==> src/rtl/pkt_capture_pkg.sv <==
// Shared constants, state encoding and small helpers for the packet capture sequencer.
package pkt_capture_pkg;

    localparam int FRAME_W    = 64;
    localparam int SYNC_LAT   = 2;
    localparam int PKT_CNT_W  = 16;
    localparam int DROP_CNT_W = 8;

    typedef enum logic [1:0] {
        ST_IDLE  = 2'd0,
        ST_FLUSH = 2'd1,
        ST_HUNT  = 2'd2,
        ST_HOLD  = 2'd3
    } cap_state_t;

    function automatic logic [DROP_CNT_W-1:0] drop_sat_inc(input logic [DROP_CNT_W-1:0] v);
        return (v == '1) ? v : v + DROP_CNT_W'(1);
    endfunction

endpackage

==> src/rtl/pkt_capture_ctrl_if.sv <==
// Downstream frame handoff: valid/ready handshake carrying one captured frame.
interface pkt_capture_ctrl_if
    import pkt_capture_pkg::*;
#(
    parameter int W = FRAME_W
);
    logic [W-1:0] frame_data;
    logic         frame_valid;
    logic         frame_ready;

    modport master (output frame_data, output frame_valid, input  frame_ready);
    modport slave  (input  frame_data, input  frame_valid, output frame_ready);
endinterface

==> src/rtl/frame_align_pipe.sv <==
// Fixed-depth delay line that lines buffer contents and bit count up with the delayed sync flag.
module frame_align_pipe #(
    parameter int W     = 8,
    parameter int DEPTH = 2
) (
    input  logic         clk,
    input  logic         rst,
    input  logic         clr,
    input  logic [W-1:0] d,
    output logic [W-1:0] q
);

    genvar gi;
    generate
        for (gi = 0; gi < DEPTH; gi++) begin : g_stage
            logic [W-1:0] q_reg;
            if (gi == 0) begin : g_head
                always_ff @(posedge clk or posedge rst) begin
                    if (rst)      q_reg <= '0;
                    else if (clr) q_reg <= '0;
                    else          q_reg <= d;
                end
            end else begin : g_tail
                always_ff @(posedge clk or posedge rst) begin
                    if (rst)      q_reg <= '0;
                    else if (clr) q_reg <= '0;
                    else          q_reg <= g_stage[gi-1].q_reg;
                end
            end
        end
    endgenerate

    assign q = g_stage[DEPTH-1].q_reg;

endmodule

==> src/rtl/pkt_capture_ctrl.sv <==
// Capture sequencer for the sync-detecting shift buffer: flush, hunt, hold the frame, hand it off.
module pkt_capture_ctrl #(
    parameter int FRAME_W      = pkt_capture_pkg::FRAME_W,
    parameter int SYNC_LAT     = pkt_capture_pkg::SYNC_LAT,
    parameter int MIN_BITS     = 64,
    parameter int FLUSH_CYCLES = 2,
    parameter int TIMEOUT_CYC  = 4096
) (
    input  logic                                   clk,
    input  logic                                   rst,
    input  logic                                   arm,
    input  logic                                   abort,
    input  logic                                   cont,
    input  logic                                   bit_strobe,
    input  logic                                   sb_pkt_rec,
    input  logic [FRAME_W-1:0]                     sb_dout,
    output logic                                   sb_en,
    output logic                                   sb_rst,
    output logic                                   busy,
    output logic                                   timeout,
    output logic [pkt_capture_pkg::PKT_CNT_W-1:0]  pkt_count,
    output logic [pkt_capture_pkg::DROP_CNT_W-1:0] drop_count,
    pkt_capture_ctrl_if.master                     frm
);
    import pkt_capture_pkg::*;

    localparam int BC_W    = $clog2(MIN_BITS + 1);
    localparam int FL_W    = (FLUSH_CYCLES > 1) ? $clog2(FLUSH_CYCLES) : 1;
    localparam int TO_W    = (TIMEOUT_CYC > 1) ? $clog2(TIMEOUT_CYC) : 1;
    localparam int TO_LAST = (TIMEOUT_CYC > 0) ? TIMEOUT_CYC - 1 : 0;
    localparam bit TO_EN   = (TIMEOUT_CYC > 0);

    cap_state_t             state_reg;
    logic [BC_W-1:0]        bit_cnt_reg;
    logic [FL_W-1:0]        flush_cnt_reg;
    logic [TO_W-1:0]        hunt_cnt_reg;
    logic                   sb_rst_reg;
    logic                   frame_valid_reg;
    logic                   timeout_reg;
    logic [FRAME_W-1:0]     frame_data_reg;
    logic [PKT_CNT_W-1:0]   pkt_count_reg;
    logic [DROP_CNT_W-1:0]  drop_count_reg;

    logic                   pipe_clr;
    logic [FRAME_W+BC_W-1:0] pipe_q;
    logic [FRAME_W-1:0]     dout_dly;
    logic [BC_W-1:0]        bit_cnt_dly;
    logic                   in_hunt;
    logic                   hit;
    logic                   hunt_expire;

    // Buffer contents and strobe count travel together so a hit sees the frame that raised it.
    assign pipe_clr = (state_reg == ST_FLUSH);

    frame_align_pipe #(
        .W     (FRAME_W + BC_W),
        .DEPTH (SYNC_LAT)
    ) u_align (
        .clk (clk),
        .rst (rst),
        .clr (pipe_clr),
        .d   ({sb_dout, bit_cnt_reg}),
        .q   (pipe_q)
    );

    assign dout_dly    = pipe_q[FRAME_W+BC_W-1:BC_W];
    assign bit_cnt_dly = pipe_q[BC_W-1:0];

    assign in_hunt     = (state_reg == ST_HUNT);
    // A flag left over from the previous frame is rejected until a full frame has been shifted in.
    assign hit         = in_hunt && sb_pkt_rec && (bit_cnt_dly >= BC_W'(MIN_BITS));
    assign hunt_expire = in_hunt && TO_EN && (hunt_cnt_reg == TO_W'(TO_LAST));

    always_ff @(posedge clk or posedge rst) begin
        if (rst) begin
            state_reg       <= ST_IDLE;
            bit_cnt_reg     <= '0;
            flush_cnt_reg   <= '0;
            hunt_cnt_reg    <= '0;
            sb_rst_reg      <= 1'b0;
            frame_valid_reg <= 1'b0;
            timeout_reg     <= 1'b0;
            frame_data_reg  <= '0;
            pkt_count_reg   <= '0;
            drop_count_reg  <= '0;
        end else begin
            if (bit_strobe && ((state_reg == ST_FLUSH) || (state_reg == ST_HOLD)))
                drop_count_reg <= drop_sat_inc(drop_count_reg);

            if (abort) begin
                state_reg       <= ST_IDLE;
                frame_valid_reg <= 1'b0;
                sb_rst_reg      <= 1'b0;
            end else begin
                case (state_reg)
                    ST_IDLE: begin
                        if (arm) begin
                            state_reg      <= ST_FLUSH;
                            sb_rst_reg     <= 1'b1;
                            flush_cnt_reg  <= '0;
                            timeout_reg    <= 1'b0;
                            drop_count_reg <= '0;
                        end
                    end
                    ST_FLUSH: begin
                        bit_cnt_reg <= '0;
                        if (flush_cnt_reg == FL_W'(FLUSH_CYCLES - 1)) begin
                            state_reg    <= ST_HUNT;
                            sb_rst_reg   <= 1'b0;
                            hunt_cnt_reg <= '0;
                        end else begin
                            flush_cnt_reg <= flush_cnt_reg + FL_W'(1);
                        end
                    end
                    ST_HUNT: begin
                        hunt_cnt_reg <= hunt_cnt_reg + TO_W'(1);
                        if (bit_strobe && (bit_cnt_reg != BC_W'(MIN_BITS)))
                            bit_cnt_reg <= bit_cnt_reg + BC_W'(1);
                        if (hit) begin
                            frame_data_reg  <= dout_dly;
                            frame_valid_reg <= 1'b1;
                            state_reg       <= ST_HOLD;
                        end else if (hunt_expire) begin
                            state_reg   <= ST_IDLE;
                            timeout_reg <= 1'b1;
                        end
                    end
                    ST_HOLD: begin
                        if (frm.frame_ready) begin
                            frame_valid_reg <= 1'b0;
                            pkt_count_reg   <= pkt_count_reg + PKT_CNT_W'(1);
                            if (cont) begin
                                state_reg     <= ST_FLUSH;
                                sb_rst_reg    <= 1'b1;
                                flush_cnt_reg <= '0;
                            end else begin
                                state_reg <= ST_IDLE;
                            end
                        end
                    end
                    default: state_reg <= ST_IDLE;
                endcase
            end
        end
    end

    assign sb_en           = bit_strobe & in_hunt;
    assign sb_rst          = sb_rst_reg;
    assign busy            = (state_reg != ST_IDLE);
    assign timeout         = timeout_reg;
    assign pkt_count       = pkt_count_reg;
    assign drop_count      = drop_count_reg;
    assign frm.frame_data  = frame_data_reg;
    assign frm.frame_valid = frame_valid_reg;

endmodule

==> src/flat_wrapper.sv <==
// flat-port wrapper written by rule: the top's interface ports become plain ports
module pkt_capture_ctrl_flat import pkt_capture_pkg::*;
#(
    parameter int FRAME_W      = pkt_capture_pkg::FRAME_W,
    parameter int SYNC_LAT     = pkt_capture_pkg::SYNC_LAT,
    parameter int MIN_BITS     = 64,
    parameter int FLUSH_CYCLES = 2,
    parameter int TIMEOUT_CYC  = 4096
)
  (clk, rst, arm, abort, cont, bit_strobe, sb_pkt_rec, sb_dout, sb_en, sb_rst, busy, timeout, pkt_count, drop_count, frm_frame_data, frm_frame_valid, frm_frame_ready);
  pkt_capture_ctrl_if #(.W((FRAME_W))) frm_i ();
  input  logic clk;
  input  logic rst;
  input  logic arm;
  input  logic abort;
  input  logic cont;
  input  logic bit_strobe;
  input  logic sb_pkt_rec;
  input  logic [FRAME_W-1:0] sb_dout;
  output logic sb_en;
  output logic sb_rst;
  output logic busy;
  output logic timeout;
  output logic [pkt_capture_pkg::PKT_CNT_W-1:0] pkt_count;
  output logic [pkt_capture_pkg::DROP_CNT_W-1:0] drop_count;
  output wire logic [$bits(frm_i.frame_data)-1:0] frm_frame_data;
  output wire logic [$bits(frm_i.frame_valid)-1:0] frm_frame_valid;
  input wire logic [$bits(frm_i.frame_ready)-1:0] frm_frame_ready;
  assign frm_frame_data = frm_i.frame_data;
  assign frm_frame_valid = frm_i.frame_valid;
  assign frm_i.frame_ready = frm_frame_ready;
  pkt_capture_ctrl #(.FRAME_W(FRAME_W), .SYNC_LAT(SYNC_LAT), .MIN_BITS(MIN_BITS), .FLUSH_CYCLES(FLUSH_CYCLES), .TIMEOUT_CYC(TIMEOUT_CYC)) u_core (.clk(clk), .rst(rst), .arm(arm), .abort(abort), .cont(cont), .bit_strobe(bit_strobe), .sb_pkt_rec(sb_pkt_rec), .sb_dout(sb_dout), .sb_en(sb_en), .sb_rst(sb_rst), .busy(busy), .timeout(timeout), .pkt_count(pkt_count), .drop_count(drop_count), .frm(frm_i));
endmodule
==> config.mk <==
export PLATFORM = ihp-sg13g2
export DESIGN_NAME = pkt_capture_ctrl_flat
export DESIGN_NICKNAME = d
export VERILOG_FILES = /design/src/rtl/pkt_capture_pkg.sv /design/src/rtl/pkt_capture_ctrl_if.sv /design/src/rtl/frame_align_pipe.sv /design/src/rtl/pkt_capture_ctrl.sv /design/src/flat_wrapper.sv
export SDC_FILE = /design/constraint.sdc
export NUM_CORES = 1
export LEC_CHECK = 0
export ABC_AREA = 0
export BUFFER_PORTS_ARGS = -buffer_cell sg13g2_buf_4
export CORE_MARGIN = 18
export CORE_UTILIZATION = 50
export CTS_CLUSTER_DIAMETER = 200
export CTS_CLUSTER_SIZE = 7
export DETAILED_ROUTE_END_ITERATION = 8
export HOLD_SLACK_MARGIN = 0.06
export MAX_ROUTING_LAYER = Metal4
export PLACE_DENSITY_LB_ADDON = 0.05
export SLEW_MARGIN = 20
export SYNTH_ARGS = -nofsm -noshare
export SYNTH_HDL_FRONTEND = slang
export SYNTH_HIERARCHICAL = 1
export SYNTH_SLANG_ARGS = --single-unit
==> constraint.sdc <==
create_clock -name clk -period 3.7 [get_ports clk]
set_clock_uncertainty 0.2 [all_clocks]
set_input_delay 0.185 -clock clk [delete_from_list [all_inputs] [get_ports clk]]
set_output_delay 0.185 -clock clk [all_outputs]
set_load 0.01 [all_outputs]
==> Yosys cells after proc, flatten, opt, wreduce, memory -nomap -nowiden <==
Index checks and enable logic that the tools add are counted.
{ "totals": {"regBits": 255, "latchBits": 0, "mem_bits_rw": 0, "rom_bits": 0, "out_inout_bits": 93, "elab_cells": 98, "memories": 0} }
{ "classes": {"n_addsub": 5, "mul": 0, "n_div": 0, "order_cmp": 1, "eq_ne": 19, "n_shift": 0, "n_mux": 37, "bitwise": 2, "reduce_logical": 22} }
{ "ops": {"columns": ["cell", "count"], "rows": [
  ["$mux 71", 2],
  ["$mux 8", 5],
  ["$pmux 12 s2", 1],
  ["$add 16x1->16 const B", 1],
  ["$mux 1", 15],
  ["$reduce_and 3->1", 5],
  ["$reduce_and 5->1", 3],
  ["$pmux 7 s2", 1],
  ["$add 12x1->12 const B", 1],
  ["$eq 12x12->1 const B", 1],
  ["$mux 12", 1],
  ["$mux 2", 6],
  ["$ne 2x2->1 const B", 6],
  ["$ne 3x3->1 const B", 4],
  ["$add 8x1->8 const B", 1],
  ["$eq 8x8->1 const B", 1],
  ["$pmux 2 s4", 1],
  ["$add 7x1->7 const B", 1],
  ["$ge 7x7->1 const B", 1],
  ["$mux 7", 1],
  ["$ne 7x7->1 const B", 1],
  ["$pmux 1 s3", 2],
  ["$reduce_bool 2->1", 3],
  ["$reduce_bool 3->1", 2],
  ["14 further kinds", 20]
]} }

==> Logic depth before layout (Yosys ltp) <==
Gate-level depths: netlist of the first run.
{ "depth": {"word_depth": 7, "ltp_mapped": 8, "ltp_nobuf": 5} }

==> By module <==
The synthesis of the first run kept the hierarchy.
{ "modules_own_cells": {"columns": ["mod", "n_inst", "cells_each", "area_per_inst_um2"], "rows": [
  ["pkt_capture_ctrl", 1, 427, 9520.0],
  ["frame_align_pipe", 1, 301, 9026.6]
]} }

==> Least setup slack after synthesis of the first run <==
No wires, ideal clock.
{ "synth_path": {"path_kind": "input -> register", "from": "input port abort", "to": "register u_core.pkt_count_reg[14], in the netlist u_core/pkt_count[14]", "setup_time_ns": 0.123, "t_arrival_ns": 0.914, "t_required_ns": 3.377, "setup_slack_ns": 2.463, "cell_stages": 6, "n_path_buf": 2, "cell_sequence": "buf_16 > nand2b_2 > nor4_2 > buf_8 > nand4_1 > xnor2_1"} }
{ "synth_between": {"elab_chain_cells": 2} }
{ "synth_rtl": {"columns": ["element", "line_no", "text"], "rows": [
  ["from (decl)", "flat_wrapper.sv:15", "input logic abort;"],
  ["$not 1->1 (no line)", null, null],
  ["$reduce_and 3->1 (no line)", null, null],
  ["to (signal assigned)", "pkt_capture_ctrl.sv:131", "pkt_count_reg <= pkt_count_reg + PKT_CNT_W'(1);"],
  ["to (decl)", "pkt_capture_ctrl.sv:41", "logic [PKT_CNT_W-1:0] pkt_count_reg;"]
]} }
No other way between the ends.
A chain may end at the register's enable or synchronous reset.

==> Worst setup path after layout of the first run <==
{ "layout_path": {"from": "register u_core.state_reg[0]", "to": "register u_core.frame_data_reg[8], in the netlist u_core/frm.frame_data[8]"} }
{ "layout_between": {"elab_chain_cells": 4} }
{ "layout_rtl": {"columns": ["element", "line_no", "text"], "rows": [
  ["from (decl)", "pkt_capture_ctrl.sv:33", "cap_state_t state_reg;"],
  ["from (signal assigned)", "pkt_capture_ctrl.sv:76", "state_reg <= ST_IDLE;"],
  ["from (signal assigned)", "pkt_capture_ctrl.sv:91", "state_reg <= ST_IDLE;"],
  ["from (signal assigned)", "pkt_capture_ctrl.sv:98", "state_reg <= ST_FLUSH;"],
  ["$eq 2x2->1 (*)", "pkt_capture_ctrl.sv:69, pkt_capture_ctrl.sv:95", null],
  ["$logic_and 1x1->1 (2 in series)", "pkt_capture_ctrl.sv:71", "assign hit = in_hunt && sb_pkt_rec && (bit_cnt_dly >= BC_W'(MIN_BITS));"],
  ["$reduce_and 3->1 (no line) (*)", null, null],
  ["to (signal assigned)", "pkt_capture_ctrl.sv:120", "frame_data_reg <= dout_dly;"],
  ["to (decl)", "pkt_capture_ctrl.sv:40", "logic [FRAME_W-1:0] frame_data_reg;"]
]} }
Every way passes the cells marked *; elsewhere a longest branch is shown, timed or not.

==> results of run 1 <==
[timing repair]
item | in CTS | in global routing
endpoints found under the hold margin | 115 | 0
hold buffers | 96 | 0
resized for setup | 0 | 0
[layout by cell type (no fill, tap or decap), types with 4 or more instances in the layout]
master and instances:
dfrbpq_1 243, buf_4 164, dlygate4sd3_1 96, buf_1 77
nor2b_2 76, mux2_1 72, nor2b_1 64, buf_16 40
nor2_1 27, a21oi_1 20, nand2_1 19, inv_1 18
nor3_1 17, xnor2_1 15, nand3_1 13, nand4_1 12
o21ai_1 10, buf_8 9, a21o_1 7, and2_1 6
nand2b_1 5, and4_1 4, and3_1 4, a22oi_1 4
nor4_1 4
[final cells by class]
type                    instances  area, um^2
flip-flops and latches        243       11900
multi-input cells             401        4770
inverters                      19         105
clock inverters                 1        7.26
fillers                      1490       11500
clock buffers                  49        2030
repair buffers                337        4510
[stage by stage]
stage               setup WS [ps]  std cells  utilization (%)
floorplan                     885        704                -
global placement             1700        904             56.6
detailed placement           1660        904             56.6
CTS                          1640       1050             66.9
global route                 1470       1050             66.9
finish                       1670       1050             66.9
[worst register-to-register path, stage delays in order (launching register included)]
cell	delay, ps
dfrbpq_1	190
buf_1	140
nor2_2	190
nand2_2	130
nor2_2	70
buf_1	200
buf_1	210
buf_1	190
buf_1	190
mux2_1	190
[worst max-delay path by stage]
stage / depth (start not counted) / end / startpoint / slack (ps)
3_3_place_gp: 9 / u_core/frm.frame_data[17]$_DFFE_PP0P_ / u_core/state_reg[0]$_DFFE_PP0P_ / 1700
3_5_place_dp: 9 / u_core/frm.frame_data[18]$_DFFE_PP0P_ / u_core/state_reg[0]$_DFFE_PP0P_ / 1660
5_1_grt: 8 / u_core/u_align/q[27]$_DFF_PP0_ / u_core/state_reg[1]$_DFFE_PP0P_ / 1470
6_report: 9 / u_core/frm.frame_data[8]$_DFFE_PP0P_ / u_core/state_reg[0]$_DFFE_PP0P_ / 1670
2_1_floorplan: 1 / u_core/u_align/g_stage[0].q_reg[10]$_DFF_PP0_ / rst / 880
4_1_cts: 9 / u_core/frm.frame_data[8]$_DFFE_PP0P_ / u_core/state_reg[0]$_DFFE_PP0P_ / 1640
[power by group]
| group | switching (mW) | internal [mW] |
|---|---|---|
| clock | 0.765 | 1.74 |
| sequential | 0.0703 | 3.84 |
| combinational | 0.196 | 0.256 |
[routing by layer]
metal   vias up  global-route usage, %
Metal3       60                   11.4
Metal2     2576                   19.3
Metal1     3231                      -
Metal4        0                      0
Metal5        -                      -
==> metrics.yaml, run 1 <==
fanout_violations: 0
p_per_area_nw_per_um2: 294
crit_chain: "buf_1, nor2_2, nand2_2, nor2_2, buf_1, buf_1, buf_1, buf_1, mux2_1"
diodes: 0
cts-root-buf: "buf_8"
nets: 1118
wl_metal3_mm: 12.1
routed.top_layer: "Metal4"
cp_num_buf_inv: 5
hold_path_end: "u_core/u_align/q[53]$_DFF_PP0_"
num_rows: 49
cts.clk_slew.worst_paths_ps: 20
htreeDepth: 3
clkSinkCount: 243
area_growth_pct: 30.8
crit_path_end_kind: "flip-flop"
tightestPinTransition_ps: 310
grt_max_degree: 9
max-clock-path-buffers: 3
syn_inst: 704
whs_ps: 56.3
drt_iter0_drc: 194
wire_per_inst_um: 27.1
first_pass_iters: 4
num_vias: 5867
max-slew-margin-rel_pct: 87.6
via_per_inst: 5.59
min_path_cells: 1
synth_area_um2: 17800
dieArea_um2: 50500
fin_tns_setup_ps: 0
dpl-instance-area_um2: 19700
worstHoldPathType: "flip-flop to flip-flop"
outcome: "finished clean"
cts_buffers: 44
drv_slew: 0
grt_pass1_wl_mm: 44.7
grt_use_total_pct: 10.3
finalHoldViolCount: 0
fmax_mhz: 493
crit_top_cell: "buf_1"
antenna_found_initial: 0
r2r_slack_ps: 1670
gp_congestion: 0.698
die_x_um: 225
synth_fp_nets: 776
cts_setup_buffers: 0
critPathKind: "flip-flop to flip-flop"
drc: 0
taps: 0
wl_metal4_um: 226
worstPathArrival_ps: 2010
clock_latency_ps: 300
hold_path.startpoint: "u_core/u_align/g_stage[0].q_reg[53]$_DFF_PP0_"
synth_area_per_cell_um2: 25.3
final.period_utilization_pct: 54.8
fin_area_um2: 23300
p_total_mw: 6.87
setup_viol: 0
finalWirelength_mm: 28.4
cp_max_fo: 8
core_region_area_um2: 34900
portBuffers: 164
ioPinCount: 165
r2r_start: "u_core/state_reg[0]$_DFFE_PP0P_"
required_ps: 3680
cellLeakagePower_nw: 949
grt_pass1_vias: 6434
cp_slowest_cell: "buf_1"
die_h_um: 225
crit_family: "buffers and inverters"
cap_violations: 0
metal2_length_mm: 16.1
drive_gt1_share_pct: 28.5
r2r_cells: 9
cts_tree: "built"
dp_hpwl_mm: 21.2
post-route-min-period_ps: 2030
vdd_drop_max_v: 0.00447
crit_path_start_kind: "flip-flop"
initial_utilization_pct: 51.2
grt_overflow: 0
cp_slowest_stage_delay_ps: 210
r2r_end: "u_core/frm.frame_data[8]$_DFFE_PP0P_"
ant_nets: 0
grt_setup_unrepaired: "false"
yosys_warnings: 5
(Power assumes the default switching activity.)
==> run 2, diff against run 1 <==
clock period = 2.1 ns   (was 3.7 ns; I/O delays follow)
==> metrics.yaml, run 2 (synthesized netlist as in run 1, its figures left out) <==
die_h_um: 225  # unchanged
cp_max_fo: 8  # unchanged
required_ps: 2080  # was 3680 ps
nets: 1133  # was 1,118
cap_violations: 0  # unchanged
taps: 0  # unchanged
final.period_utilization_pct: 84.2  # was 54.8%
vdd_drop_max_v: 0.00759  # was 0.00447 V
clkSinkCount: 243  # unchanged
setup_viol: 0  # unchanged
grt_overflow: 0  # unchanged
tightestPinTransition_ps: 338  # was 310 ps
cp_slowest_stage_delay_ps: 380  # was 210 ps
max-clock-path-buffers: 3  # unchanged
crit_path_start_kind: "flip-flop"  # unchanged
grt_pass1_wl_mm: 45.4  # was 44.7 mm
grt_pass1_vias: 6482  # was 6,434
drc: 0  # unchanged
cts.clk_slew.worst_paths_ps: 20  # about the same
cts-root-buf: "buf_8"  # unchanged
fin_tns_setup_ps: 0  # unchanged
r2r_cells: 5  # was 9
critPathKind: "flip-flop to flip-flop"  # unchanged
cellLeakagePower_nw: 945  # was 949 nW
routed.top_layer: "Metal4"  # unchanged
drt_iter0_drc: 254  # was 194
grt_setup_unrepaired: "false"  # unchanged
via_per_inst: 5.51  # was 5.59
fmax_mhz: 566  # was 493 MHz
num_vias: 5869  # was 5,867
crit_top_cell: "nand4_1"  # was buf_1
cp_slowest_cell: "dlygate4sd3_1"  # was buf_1
diodes: 0  # unchanged
wl_metal3_mm: 12.1  # about the same
cp_num_buf_inv: 1  # was 5
max-slew-margin-rel_pct: 86.5  # was 87.6%
cts_buffers: 44  # unchanged
ioPinCount: 165  # unchanged
post-route-min-period_ps: 1770  # was 2030 ps
dp_hpwl_mm: 21.0  # was 21.2 mm
cts_tree: "built"  # unchanged
p_total_mw: 12.1  # was 6.87 mW
num_rows: 49  # unchanged
crit_chain: "nand4_1, nor4_2, nand4_1, a22oi_1, dlygate4sd3_1"  # was buf_1, nor2_2, nand2_2, nor2_2, buf_1, buf_1, buf_1, buf_1, mux2_1
r2r_slack_ps: 330  # was 1670 ps
finalHoldViolCount: 0  # unchanged
layout_common_cells: "dfrbpq_1, buf_4, dlygate4sd3_1"  # unchanged
area_growth_pct: 31.8  # was 30.8%
stdcell_count: 1065  # was 1,050
drive_gt1_share_pct: 28.7  # was 28.5%
core_region_area_um2: 34900  # unchanged
crit_family: "simple AND/OR/NAND/NOR gates"  # was buffers and inverters
initial_utilization_pct: 51.2  # unchanged
outcome: "finished clean"  # unchanged
portBuffers: 164  # unchanged
dp_cells: 913  # was 904
whs_ps: 55.5  # was 56.3 ps
clock_latency_ps: 300  # about the same
worstPathArrival_ps: 1750  # was 2010 ps
hold_path.startpoint: "u_core/u_align/g_stage[0].q_reg[36]$_DFF_PP0_"  # was u_core/u_align/g_stage[0].q_reg[53]$_DFF_PP0_
fanout_violations: 0  # unchanged
crit_path_end_kind: "flip-flop"  # unchanged
antenna_found_initial: 0  # unchanged
r2r_start: "u_core/hunt_cnt_reg[0]$_DFFE_PP0P_"  # was u_core/state_reg[0]$_DFFE_PP0P_
wire_per_inst_um: 26.7  # was 27.1 um
grt_use_total_pct: 10.5  # was 10.3%
final_common_cell: "dfrbpq_1"  # unchanged
grt_max_degree: 9  # unchanged
hold_path_end: "u_core/u_align/q[36]$_DFF_PP0_"  # was u_core/u_align/q[53]$_DFF_PP0_
cts_resized: 0  # unchanged
wl_metal4_um: 381  # was 226 um
die_x_um: 225  # unchanged
ant_nets: 0  # unchanged
htreeDepth: 3  # unchanged
drv_slew: 0  # unchanged
dieArea_um2: 50500  # unchanged
p_per_area_nw_per_um2: 516  # was 294 nW/um^2
min_path_cells: 1  # unchanged
gp_congestion: 0.670  # was 0.698
finalWirelength_mm: 28.5  # was 28.4 mm
metal2_length_mm: 16.0  # was 16.1 mm
first_pass_iters: 4  # unchanged
r2r_end: "u_core/timeout$_DFFE_PP0P_"  # was u_core/frm.frame_data[8]$_DFFE_PP0P_
worstHoldPathType: "flip-flop to flip-flop"  # unchanged
## run 2: cell count changes in the layout (fill, tap and decap cells not counted)
cell	delta
buf_2	+4
inv_2	+2
inv_1	-2
dlygate4sd3_1	+6
buf_4	+1
buf_1	+4
## run 2: final cells by class
class                      count  area, um^2
sequential                   243       11900
fill                        1474       11400
clock buffer                  49        2030
clock inverter                 1        7.26
inverter                      19         109
timing repair buffer         352        4680
multi-input combinational    401        4770
## run 2: power breakdown
group,internal [mW],total (mW),switching (mW)
sequential,6.76,6.88,0.126
combinational,0.472,0.818,0.346
clock,3.07,4.43,1.36
## run 2: how the worst max path moves through the flow
| stage | startpoint | end | slack [ps] | cells past startpoint |
|---|---|---|---|---|
| CTS | u_core/hunt_cnt_reg[0]$_DFFE_PP0P_ | u_core/timeout$_DFFE_PP0P_ | 340 | 5 |
| floorplan | rst | u_core/u_align/g_stage[0].q_reg[10]$_DFF_PP0_ | 450 | 1 |
| global placement | u_core/state_reg[0]$_DFFE_PP0P_ | u_core/frm.frame_data[55]$_DFFE_PP0P_ | 550 | 6 |
| detailed placement | u_core/state_reg[0]$_DFFE_PP0P_ | u_core/frm.frame_data[61]$_DFFE_PP0P_ | 500 | 6 |
| global route | u_core/hunt_cnt_reg[0]$_DFFE_PP0P_ | u_core/timeout$_DFFE_PP0P_ | 210 | 5 |
| finish | u_core/hunt_cnt_reg[0]$_DFFE_PP0P_ | u_core/timeout$_DFFE_PP0P_ | 330 | 5 |
## run 2: what timing repair did
| action | CTS | global route |
|---|---|---|
| endpoints found under the hold margin | 137 | 0 |
| hold buffers | 102 | 0 |
| setup buffers | 0 | 0 |
## run 2: per-stage QoR
stage	setup WS (ps)	util (%)	area, um^2
after global routing	209	67.4	23500
after CTS	343	67.4	23500
after global placement	546	56.8	19800
after detailed placement	502	56.8	19800
final	333	67.4	23500
after floorplan	450	-	17800
## run 2: per-layer routing
layer,vias to the layer above,GRT usage (%)
Metal1,3255,-
Metal4,0,0.0345
Metal2,2534,19.7
Metal3,80,11.5
Metal5,-,-
==> run 3, diff against run 2 <==
ABC_AREA = 1   (was 0)
clock period = 1.61 ns   (was 2.1 ns; I/O delays follow)
==> metrics.yaml, run 3 <==
vdd_drop_max_v: 0.00942  # was 0.00759 V
yosys_warnings: 5  # unchanged
taps: 0  # unchanged
p_per_area_nw_per_um2: 765  # was 516 nW/um^2
grt_setup_unrepaired: "true"  # was false
die_h_um: 224  # was 225 um
ant_nets: 0  # unchanged
fanout_violations: 0  # unchanged
wire_per_inst_um: 23.9  # was 26.7 um
initial_utilization_pct: 50.8  # was 51.2%
final_common_cell: "dfrbpq_1"  # unchanged
outcome: "finished clean"  # unchanged
ff_latch_area_um2: 11900  # about the same
synth_area_um2: 17600  # was 17,800 um^2
required_ps: 1580  # was 2080 ps
fin_ws_ps: 72.5  # was 333 ps
cts.clk_slew.worst_paths_ps: 20  # about the same
cts-root-buf: "buf_8"  # unchanged
clkSinkCount: 243  # unchanged
place_ws_ps: -181  # was 502 ps
area_growth_pct: 38.1  # was 31.8%
die_x_um: 224  # was 225 um
grt_overflow: 0  # unchanged
via_per_inst: 5.07  # was 5.51
portBuffers: 164  # unchanged
cts_buffers: 44  # unchanged
multi_input_area_um2: 4100  # was 4770 um^2
p_total_mw: 18.6  # was 12.1 mW
finalHoldViolCount: 0  # unchanged
num_rows: 49  # unchanged
drive_gt1_share_pct: 26.4  # was 28.7%
max-clock-path-buffers: 3  # unchanged
drv_slew: 0  # unchanged
grt_pass1_vias: 6779  # was 6,482
fin_area_um2: 24300  # was 23,500 um^2
grt_use_total_pct: 10.9  # was 10.5%
synth_area_per_cell_um2: 21.5  # was 25.3 um^2
gp_congestion: 0.673  # was 0.670
utilization_pct: 70.1  # was 67.4%
layout_common_cells: "dfrbpq_1, inv_1, buf_4"  # was dfrbpq_1, buf_4, dlygate4sd3_1
antenna_found_initial: 0  # unchanged
first_pass_iters: 4  # unchanged
dp_cells: 1062  # was 913
htreeDepth: 3  # unchanged
grt_max_degree: 9  # unchanged
core_region_area_um2: 34700  # was 34,900 um^2
num-fill-cells: 1414  # was 1,474
setup_viol: 0  # unchanged
nets: 1305  # was 1,133
dp_hpwl_mm: 21.5  # was 21.0 mm
max-slew-margin-rel_pct: 87.3  # was 86.5%
fmax_mhz: 650  # was 566 MHz
num_vias: 6270  # was 5,869
crit_path_start_kind: "flip-flop"  # unchanged
worstPathArrival_ps: 1510  # was 1750 ps
dpl-instance-area_um2: 20200  # was 19,800 um^2
cellLeakagePower_nw: 895  # was 945 nW
whs_ps: 45.7  # was 55.5 ps
cts_tree: "built"  # unchanged
grt_pass1_wl_mm: 46.8  # was 45.4 mm
tightestPinTransition_ps: 319  # was 338 ps
cp_max_fo: 4  # was 8
worstHoldPathType: "flip-flop to flip-flop"  # unchanged
drt_iter0_drc: 175  # was 254
cap_violations: 0  # unchanged
synth_fp_nets: 890  # was 776
dieArea_um2: 50000  # was 50,500 um^2
ioPinCount: 165  # unchanged
critPathKind: "flip-flop to flip-flop"  # unchanged
final.period_utilization_pct: 95.5  # was 84.2%
diodes: 0  # unchanged
finalWirelength_mm: 29.6  # was 28.5 mm
syn_inst: 818  # was 704
clock_latency_ps: 300  # about the same
drc: 0  # unchanged
crit_path_end_kind: "flip-flop"  # unchanged
post-route-min-period_ps: 1540  # was 1770 ps
stdcell_count: 1237  # was 1,065
fin_tns_setup_ps: 0  # unchanged
-- run 3: final timing paths --
| kind | startpoint | to | slack, ps | depth (start not counted) |
|---|---|---|---|---|
| worst min register to register | u_core/u_align/g_stage[0].q_reg[31]$_DFF_PP0_ | u_core/u_align/q[31]$_DFF_PP0_ | 50 | 2 |
| min in group asynchronous | rst | u_core/frm.frame_data[22]$_DFFE_PP0P_ | 270 | 3 |
| worst min-delay path | u_core/u_align/g_stage[0].q_reg[31]$_DFF_PP0_ | u_core/u_align/q[31]$_DFF_PP0_ | 50 | 2 |
| worst max register to register | u_core/state_reg[1]$_DFFE_PP0P_ | u_core/state_reg[0]$_DFFE_PP0P_ | 70 | 12 |
| max in group asynchronous | rst | u_core/frm.frame_data[4]$_DFFE_PP0P_ | 150 | 7 |
| worst max-delay path | u_core/state_reg[1]$_DFFE_PP0P_ | u_core/state_reg[0]$_DFFE_PP0P_ | 70 | 12 |
-- run 3: repair_timing --
item | in CTS | in global routing
setup buffers | 0 | 5
setup endpoints to repair | 28 | 57
gates resized for setup | 7 | 9
hold buffers | 120 | 0
pin swaps | 0 | 4
endpoints found under the hold margin | 176 | 0
-- run 3: worst max-delay path: stages (launching register included) --
cell,delay [ps]
dfrbpq_1,180
buf_1,120
nor2_1,160
inv_1,80
nor2_1,60
inv_1,50
o21ai_1,60
inv_1,50
nand2_1,50
inv_1,60
o21ai_1,190
nand2_1,100
o21ai_1,50
-- run 3: cell type report --
| cell class | instances | area share, % |
|---|---|---|
| inverter | 174 | 3.95 |
| clock buffer | 49 | 8.34 |
| timing repair buffer | 395 | 21.8 |
| sequential | 243 | 49.0 |
| multi-input combinational | 375 | 16.9 |
| clock inverter | 1 | 0.0298 |
-- run 3: routing by layer --
layer	track usage (%)	part of all wire [%]	wire, um
Metal2	21.7	61	17900
Metal3	11.0	39	11400
Metal4	0.0261	0.88	259
Metal5	-	0	0
-- run 3: power by group --
group          total, mW  internal, mW  switching, mW
combinational       2.48          1.30           1.18
clock               5.80          4.00           1.79
sequential          10.3          10.0          0.297
total               18.6          15.3           3.27
